==> src/rtl/imm_extend_ctrl.sv <==
// ID-stage immediate-extension controller: decodes the opcode into an extension
// mode, forms the extended immediate and hands it to EX through a 2-entry skid buffer.
module imm_extend_ctrl #(
    parameter int IMM_W      = 16,
    parameter int DATA_W     = 32,
    parameter bit SLTIU_ZERO = 1'b0
) (
    input  logic              clk,
    input  logic              rst_n,
    input  logic [31:0]       Instruction,
    input  logic              InValid,
    output logic              InReady,
    input  logic              Flush,
    input  logic              OutReady,
    output logic              OutValid,
    output logic [DATA_W-1:0] ExtImmediate,
    output logic [1:0]        ExtMode,
    output logic              IllegalOp
);

    localparam logic [1:0] MODE_NONE = 2'b00;
    localparam logic [1:0] MODE_SIGN = 2'b01;
    localparam logic [1:0] MODE_ZERO = 2'b10;
    localparam logic [1:0] MODE_LUI  = 2'b11;

    localparam logic [5:0] OP_RTYPE = 6'h00;
    localparam logic [5:0] OP_J     = 6'h02;
    localparam logic [5:0] OP_JAL   = 6'h03;
    localparam logic [5:0] OP_BEQ   = 6'h04;
    localparam logic [5:0] OP_BNE   = 6'h05;
    localparam logic [5:0] OP_ADDI  = 6'h08;
    localparam logic [5:0] OP_ADDIU = 6'h09;
    localparam logic [5:0] OP_SLTI  = 6'h0A;
    localparam logic [5:0] OP_SLTIU = 6'h0B;
    localparam logic [5:0] OP_ANDI  = 6'h0C;
    localparam logic [5:0] OP_ORI   = 6'h0D;
    localparam logic [5:0] OP_XORI  = 6'h0E;
    localparam logic [5:0] OP_LUI   = 6'h0F;
    localparam logic [5:0] OP_LW    = 6'h23;
    localparam logic [5:0] OP_SW    = 6'h2B;

    typedef struct packed {
        logic [DATA_W-1:0] imm;
        logic [1:0]        mode;
        logic              illegal;
    } entry_t;

    logic [5:0]       op;
    logic [IMM_W-1:0] imm_field;
    entry_t           dec;

    entry_t out_q, out_d;
    logic   out_valid_q, out_valid_d;
    entry_t skid_q, skid_d;
    logic   skid_valid_q, skid_valid_d;
    logic   in_ready_q, in_ready_d;

    logic   in_fire;
    logic   out_fire;

    assign op        = Instruction[31:26];
    assign imm_field = Instruction[IMM_W-1:0];

    // NOTE: every signal written here gets a default first, so no path leaves it unassigned and no latch is inferred.
    always_comb begin
        dec.mode    = MODE_NONE;
        dec.illegal = 1'b0;
        unique case (op)
            OP_BEQ, OP_BNE, OP_ADDI, OP_ADDIU,
            OP_SLTI, OP_LW, OP_SW:           dec.mode = MODE_SIGN;
            OP_SLTIU:                        dec.mode = SLTIU_ZERO ? MODE_ZERO : MODE_SIGN;
            OP_ANDI, OP_ORI, OP_XORI:        dec.mode = MODE_ZERO;
            OP_LUI:                          dec.mode = MODE_LUI;
            OP_RTYPE, OP_J, OP_JAL:          dec.mode = MODE_NONE;
            default:                         dec.illegal = 1'b1;
        endcase
    end

    always_comb begin
        dec.imm = '0;
        unique case (dec.mode)
            MODE_SIGN: dec.imm = {{(DATA_W-IMM_W){imm_field[IMM_W-1]}}, imm_field};
            MODE_ZERO: dec.imm = {{(DATA_W-IMM_W){1'b0}}, imm_field};
            MODE_LUI:  dec.imm[2*IMM_W-1:IMM_W] = imm_field;
            default:   dec.imm = '0;
        endcase
    end

    assign in_fire  = InValid & in_ready_q;
    assign out_fire = out_valid_q & OutReady;

    // Entry 0 is free at the edge when it is empty or being consumed; the skid
    // entry always drains first so order stays FIFO.
    always_comb begin
        out_d        = out_q;
        out_valid_d  = out_valid_q;
        skid_d       = skid_q;
        skid_valid_d = skid_valid_q;
        if (Flush) begin
            out_valid_d  = 1'b0;
            skid_valid_d = 1'b0;
        end else if (out_fire || !out_valid_q) begin
            if (skid_valid_q) begin
                out_d        = skid_q;
                out_valid_d  = 1'b1;
                skid_valid_d = 1'b0;
            end else if (in_fire) begin
                out_d       = dec;
                out_valid_d = 1'b1;
            end else begin
                out_valid_d = 1'b0;
            end
        end else if (in_fire) begin
            skid_d       = dec;
            skid_valid_d = 1'b1;
        end
        in_ready_d = !skid_valid_d;
    end

    // NOTE: sequential state is updated with non-blocking assignments so every flop samples pre-edge values.
    always_ff @(posedge clk) begin
        if (!rst_n) begin
            out_q        <= '0;
            out_valid_q  <= 1'b0;
            skid_valid_q <= 1'b0;
            in_ready_q   <= 1'b1;
        end else begin
            out_q        <= out_d;
            out_valid_q  <= out_valid_d;
            skid_valid_q <= skid_valid_d;
            in_ready_q   <= in_ready_d;
        end
    end

    // NOTE: skid payload is not reset; it is only ever read while skid_valid_q is set.
    always_ff @(posedge clk) begin
        skid_q <= skid_d;
    end

    assign InReady      = in_ready_q;
    assign OutValid     = out_valid_q;
    assign ExtImmediate = out_q.imm;
    assign ExtMode      = out_q.mode;
    assign IllegalOp    = out_q.illegal;

endmodule

==> config.mk <==
export PLATFORM = ihp-sg13g2
export DESIGN_NAME = imm_extend_ctrl
export DESIGN_NICKNAME = d
export VERILOG_FILES = /design/src/rtl/imm_extend_ctrl.sv
export SDC_FILE = /design/constraint.sdc
export NUM_CORES = 1
export LEC_CHECK = 0
export ABC_AREA = 1
export BUFFER_PORTS_ARGS = -buffer_cell sg13g2_buf_2
export CAP_MARGIN = 15
export CELL_PAD_IN_SITES_DETAIL_PLACEMENT = 1
export CELL_PAD_IN_SITES_GLOBAL_PLACEMENT = 1
export CORE_ASPECT_RATIO = 1.1
export CORE_MARGIN = 30
export CORE_UTILIZATION = 48
export CTS_CLUSTER_DIAMETER = 40
export DETAILED_ROUTE_END_ITERATION = 10
export PLACE_DENSITY_LB_ADDON = 0.1
export SLEW_MARGIN = 10
export SYNTH_ARGS = -nofsm -noshare
export SYNTH_HDL_FRONTEND = slang
export SYNTH_SLANG_ARGS = --single-unit
==> constraint.sdc <==
create_clock -name clk -period 2.1 [get_ports clk]
set_input_delay 0.105 -clock clk [delete_from_list [all_inputs] [get_ports clk]]
set_output_delay 0.105 -clock clk [all_outputs]
set_load 0.01 [all_outputs]
==> impl_metrics.env, run 1 <==
export IMPL_routed_wl_um=15520
export IMPL_crit_type="reg2reg"
export IMPL_io_pins=74
export IMPL_cts_max_path_buffers=2
export IMPL_relSlewSlack_pct=85.50
export IMPL_start_util_pct=49.65
export IMPL_cts_sinks=73
export IMPL_tritoncts="built"
export IMPL_ff2ff_setup_slack_ns=0.71
export IMPL_clockRootBuffer="buf_4"
export IMPL_rsz0062_at_grt="no"
export IMPL_cts_buffers=17
export IMPL_drc=0
export IMPL_ys_seq_area_share_pct=52.79
export IMPL_yosysWarnings=1
export IMPL_fmax_mhz=721.4
export IMPL_r2r_end="ExtImmediate[14]$_SDFFE_PN0P_"
export IMPL_finalCritPeriodShare_pct=66.01
export IMPL_crit_arrival_ns=1.59
export IMPL_drv_slew=0
export IMPL_taps=0
export IMPL_min_to="ExtImmediate[8]$_SDFFE_PN0P_"
export IMPL_core_area_sq_um=13640
export IMPL_worstHoldPathType="in2reg"
export IMPL_gp_congestion=0.5106
export IMPL_final_cells=571
export IMPL_violations="max-fanout violations"
export IMPL_cp_max_fo=8
export IMPL_power_mw=3.381
export IMPL_status="finished, violations left"
export IMPL_hpwl_um=11980
export IMPL_required_ns=2.31
export IMPL_cap_violations=0
export IMPL_synthesis_instances=385
export IMPL_synthToLayoutAreaGrowth_pct=23.00
export IMPL_grt_pass1_vias=3469
export IMPL_grt_pass1_wl_um=23980
export IMPL_ys_types=21
export IMPL_post_cts_repair_setup_buffers=0
export IMPL_path_clk_slew_ns=0.03
export IMPL_track_usage_pct=6.705
export IMPL_syn_avg_cell_area_sq_um=17.60
export IMPL_io_buffers=63
export IMPL_fin_setup_tns_ns=0
export IMPL_hold_depth=3
export IMPL_dieArea_sq_um=31990
export IMPL_leakage_nw=319.5
export IMPL_place_inst=530
export IMPL_hold_viol_final=0
export IMPL_antenna_cells=0
export IMPL_wire_per_inst_um=27.19
export IMPL_cellPowerDensity_nw_per_um2=405.7
export IMPL_dr_pass1_iters=4
export IMPL_synth_area_sq_um=6775
export IMPL_peakVddDrop_mv=16.45
export IMPL_clkLatencyLatePin_ns=0.33
export IMPL_cts_resized=0
export IMPL_nets=603
export IMPL_viasPerCell=5.461
export IMPL_grt_overflow=0
export IMPL_antenna_found_initial=0
export IMPL_final_cell_mix="73 x dfrbpq_1, 73 x tiehi, 63 x a21oi_1, 63 x buf_2, 52 x o21ai_1"
export IMPL_ant_nets=0
export IMPL_finalCriticalPeriod_ns=1.386
export IMPL_rows=32
export IMPL_startpoint_type="register"
export IMPL_drive_gt1_share_pct=21.54
export IMPL_hold_start="Instruction[8]"
export IMPL_ys_ff_latch=73
export IMPL_skew_ns=0.003707
export IMPL_cp_end_kind="register"
export IMPL_worst_pin_slew_ns=0.3636
export IMPL_ff2ff_path_depth=6
export IMPL_drt_iter0_drc=116
export IMPL_drv_fanout=1
export IMPL_finalSetupViolCount=0
export IMPL_grt_max_degree=17
export IMPL_htreeDepth=4
export IMPL_die_y_um=184.6
export IMPL_vias=3118
export IMPL_final_core_util_pct=61.08
export IMPL_die_w_um=173.3
export IMPL_r2r_start="skid_valid_q$_SDFF_PN0_"
==> flip-flops by register name, indices dropped and copies added, names as in the netlist <==
| name | count |
|---|---|
| skid_q | 35 |
| OutValid | 1 |
| ExtMode | 2 |
| ExtImmediate | 32 |
| IllegalOp | 1 |
| skid_valid_q | 1 |
| InReady | 1 |
==> cell type report <==
cell class	instances	area (sq um)
Multi-Input combinational cell	254	2500
Timing Repair Buffer	120	1139
Clock buffer	17	391.9
Tie cell	73	529.8
Fill cell	935	5311
Clock inverter	7	38.10
Sequential cell	73	3576
Inverter	27	157.9
==> cells by family (layout without fill, tap and decap cells) <==
group | count (synthesis) | in the layout | synth area share, %
AOI/OAI and AO/OA | 125 | 125 | 17.54
xor gates and xnor gates | 1 | 1 | 0.2142
buffers and inverters | 57 | 171 | 10.20
DFF | 73 | 73 | 52.79
muxes | 17 | 17 | 4.553
other | 1 | 73 | 0.1071
and+or+nand+nor | 111 | 111 | 14.60
==> where the power goes <==
group	internal, mW	switching, mW
Sequential	2.06	0.0500
Combinational	0.123	0.168
Clock	0.584	0.394
==> Yosys cell counts <==
cell	instances	area, sq um
dfrbpq_1	73	3576
a21oi_1	63	571.5
o21ai_1	52	471.7
nand3_1	41	372.0
nand2_1	32	232.2
nand2_2	26	283.0
inv_1	23	125.2
buf_8	17	401.0
mux2_1	17	308.4
a21oi_2	10	145.2
nor2_1	7	50.80
buf_2	5	45.36
buf_1	4	29.03
buf_4	4	58.06
inv_2	3	21.77
nor2_2	3	32.66
inv_4	1	10.89
nand2b_1	1	9.072
nor3_1	1	9.072
tiehi	1	7.258
xor2_1	1	14.52
==> metal layers <==
metal | vias to the layer above | global-route usage, % | routed length (um)
Metal4 | 0 | 0 | 137
Metal3 | 29 | 9.969 | 6434
Metal2 | 1427 | 17.83 | 8952
Metal5 | - | 0 | 0
Metal1 | 1662 | - | -
==> critical path: stages, from the launching register on <==
cell	delay (ns)
dfrbpq_1	0.29
a21oi_1	0.13
nor2_2	0.20
buf_1	0.23
buf_1	0.23
o21ai_1	0.10
a21oi_1	0.08
==> through the flow <==
step | hold WS (ns) | instance area [sq um] | worst slack, ns
2_1_floorplan | 0.2081 | 7298 | 1.218
3_5_place_dp | 0.2944 | 7626 | 0.7331
5_1_grt | 0.008518 | 8334 | 0.5803
4_1_cts | 0.01112 | 8334 | 0.7144
3_3_place_gp | 0.2892 | 7626 | 0.7810
6_report | 0.01830 | 8334 | 0.7139
==> worst max path at each step <==
| stage | start | to | slack (ns) | depth (start not counted) |
|---|---|---|---|---|
| detailed placement | skid_valid_q$_SDFF_PN0_ | ExtImmediate[17]$_SDFFE_PN0P_ | 0.73 | 7 |
| floorplan | OutValid$_SDFFE_PP0P_ | skid_q[19]$_DFFE_PP_ | 1.22 | 5 |
| global placement | skid_valid_q$_SDFF_PN0_ | ExtImmediate[18]$_SDFFE_PN0P_ | 0.78 | 7 |
| CTS | skid_valid_q$_SDFF_PN0_ | ExtImmediate[16]$_SDFFE_PN0P_ | 0.71 | 6 |
| finish | skid_valid_q$_SDFF_PN0_ | ExtImmediate[14]$_SDFFE_PN0P_ | 0.71 | 6 |
| global route | skid_valid_q$_SDFF_PN0_ | ExtImmediate[14]$_SDFFE_PN0P_ | 0.58 | 7 |
==> repair_timing <==
| action | 4_1_cts | 5_1_grt |
|---|---|---|
| endpoints found under the hold margin | 34 | 0 |
| endpoints found under the setup margin | 0 | 0 |
| hold buffers | 17 | 0 |
(Power assumes the default switching activity.)
==> inputs of run 2 (changes only) <==
--- a/config.mk
+++ b/config.mk
@@ -12,7 +12,7 @@
 export CELL_PAD_IN_SITES_GLOBAL_PLACEMENT = 1
 export CORE_ASPECT_RATIO = 1.1
 export CORE_MARGIN = 30
-export CORE_UTILIZATION = 48
+export CORE_UTILIZATION = 45
 export CTS_CLUSTER_DIAMETER = 40
 export DETAILED_ROUTE_END_ITERATION = 10
 export PLACE_DENSITY_LB_ADDON = 0.1
==> constraint.sdc (replaced) <==
create_clock -name clk -period 1.4 [get_ports clk]
set_input_delay 0.07 -clock clk [delete_from_list [all_inputs] [get_ports clk]]
set_output_delay 0.07 -clock clk [all_outputs]
set_load 0.01 [all_outputs]
==> run 2 against run 1 <==
  * The flow still finishes with violations (max-fanout violations)
  * Wire length shrank 2.9%
  * Clock skew grew 0.0011 ns
  * Cell area grew 1.5%
  * Critical path type unchanged
==> impl_metrics.env, run 2 (synthesis gave the netlist of run 1 again) <==
export IMPL_peakVddDrop_mv=9.341
export IMPL_cp_end_kind="register"
export IMPL_gp_congestion=0.4902
export IMPL_cap_violations=0
export IMPL_taps=0
export IMPL_dr_wl_metal4_um=50
export IMPL_drc=0
export IMPL_drv_fanout=1
export IMPL_finalCriticalPeriod_ns=1.130
export IMPL_clkLatencyLatePin_ns=0.34
export IMPL_startpoint_type="register"
export IMPL_die_y_um=188.7
export IMPL_cts_max_path_buffers=2
export IMPL_dr_pass1_iters=4
export IMPL_setup_ws_ns=0.2699
export IMPL_wire_per_inst_um=25.82
export IMPL_regMostFlops="skid_q"
export IMPL_worst_hold_slack_ns=0.03183
export IMPL_path_clk_slew_ns=0.03
export IMPL_cts_buffers=17
export IMPL_place_inst=541
export IMPL_htreeDepth=4
export IMPL_cts_sinks=73
export IMPL_die_w_um=177.0
export IMPL_skew_ns=0.004852
export IMPL_cp_max_fo=8
export IMPL_antenna_found_initial=0
export IMPL_synthToLayoutAreaGrowth_pct=24.85
export IMPL_cellPowerDensity_nw_per_um2=599.9
export IMPL_routed_wl_um=15080
export IMPL_grt_pass1_wl_um=23310
export IMPL_finalSetupViolCount=0
export IMPL_core_area_sq_um=14550
export IMPL_crit_arrival_ns=1.34
export IMPL_tritoncts="built"
export IMPL_rows=33
export IMPL_fin_setup_tns_ns=0
export IMPL_antenna_cells=0
export IMPL_worst_pin_slew_ns=0.2342
export IMPL_metal2_length_um=8295
export IMPL_largest_reg_flops=35
export IMPL_dieArea_sq_um=33400
export IMPL_grt_max_degree=17
export IMPL_io_buffers=63
export IMPL_nFillCells=1001
export IMPL_place_ws_ns=0.2191
export IMPL_relSlewSlack_pct=90.66
export IMPL_dr_wl_metal3_um=6732
export IMPL_rsz0062_at_grt="no"
export IMPL_leakage_nw=371.5
export IMPL_grt_pass1_vias=3376
export IMPL_drv_slew=0
export IMPL_final_cells=584
export IMPL_hold_viol_final=0
export IMPL_io_pins=74
export IMPL_viasPerCell=5.363
export IMPL_vias=3132
export IMPL_drt_iter0_drc=152
export IMPL_grt_overflow=0
export IMPL_violations="max-fanout violations"
export IMPL_nets=616
export IMPL_fmax_mhz=884.9
export IMPL_drive_gt1_share_pct=22.26
export IMPL_required_ns=1.61
export IMPL_status="finished, violations left"
export IMPL_finalCritPeriodShare_pct=80.72
export IMPL_ant_nets=0
export IMPL_power_mw=5.074
export IMPL_clockRootBuffer="buf_4"
export IMPL_final_cell_mix="73 x dfrbpq_1, 73 x tiehi, 70 x buf_2"
export IMPL_hpwl_um=11750
export IMPL_worstHoldPathType="in2reg"
export IMPL_start_util_pct=46.56
export IMPL_crit_type="reg2reg"
export IMPL_track_usage_pct=6.199
[run 2: area by class of cell]
| class | instances | area [sq um] | share of cell area [%] |
|---|---|---|---|
| tie | 73 | 529.8 | 6.263 |
| clock buffer | 17 | 391.9 | 4.633 |
| multi-input combinational | 254 | 2500 | 29.56 |
| clock inverter | 7 | 38.10 | 0.4505 |
| sequential | 73 | 3576 | 42.28 |
| timing repair buffer | 133 | 1265 | 14.95 |
| inverter | 27 | 157.9 | 1.866 |
[run 2: stage by stage]
step	cell area (sq um)	util, %
global placement	7718	53.05
CTS	8459	58.14
global route	8459	58.14
finish	8459	58.14
detailed placement	7718	53.05
floorplan	7298	-
[run 2: path summary, 6_finish.rpt]
| check | cells past startpoint | slack [ns] | endpoint | startpoint |
|---|---|---|---|---|
| max | 6 | 0.27 | IllegalOp$_SDFFE_PN0P_ | InReady$_SDFF_PN1_ |
| max reg2reg | 6 | 0.27 | IllegalOp$_SDFFE_PN0P_ | InReady$_SDFF_PN1_ |
| min | 4 | 0.03 | skid_q[2]$_DFFE_PP_ | Instruction[31] |
| min reg2reg | 2 | 0.30 | skid_q[18]$_DFFE_PP_ | skid_q[18]$_DFFE_PP_ |
[run 2: routing by layer]
layer	global-route usage [%]	vias up	part of all wire, %
Metal1	-	1687	-
Metal5	0	-	0
Metal4	0	0	0.33
Metal2	15.31	1433	55
Metal3	9.997	12	45
[run 2: worst max-delay path, stage by stage (launching register included)]
cell      delay (ns)
dfrbpq_1        0.20
a21oi_1         0.13
nor2_2          0.12
buf_2           0.16
buf_1           0.20
o21ai_1         0.10
a21oi_1         0.08
[run 2: power by group]
part	internal [mW]	switching, mW	total (mW)
registers	3.09	0.0731	3.17
clock network	0.877	0.590	1.47
logic	0.192	0.250	0.442
[run 2: repair_timing]
item                      in CTS  in global routing
hold endpoints to repair      37                  0
hold buffers                  19                  0
gates resized for setup        0                  0
setup buffers                  0                  0
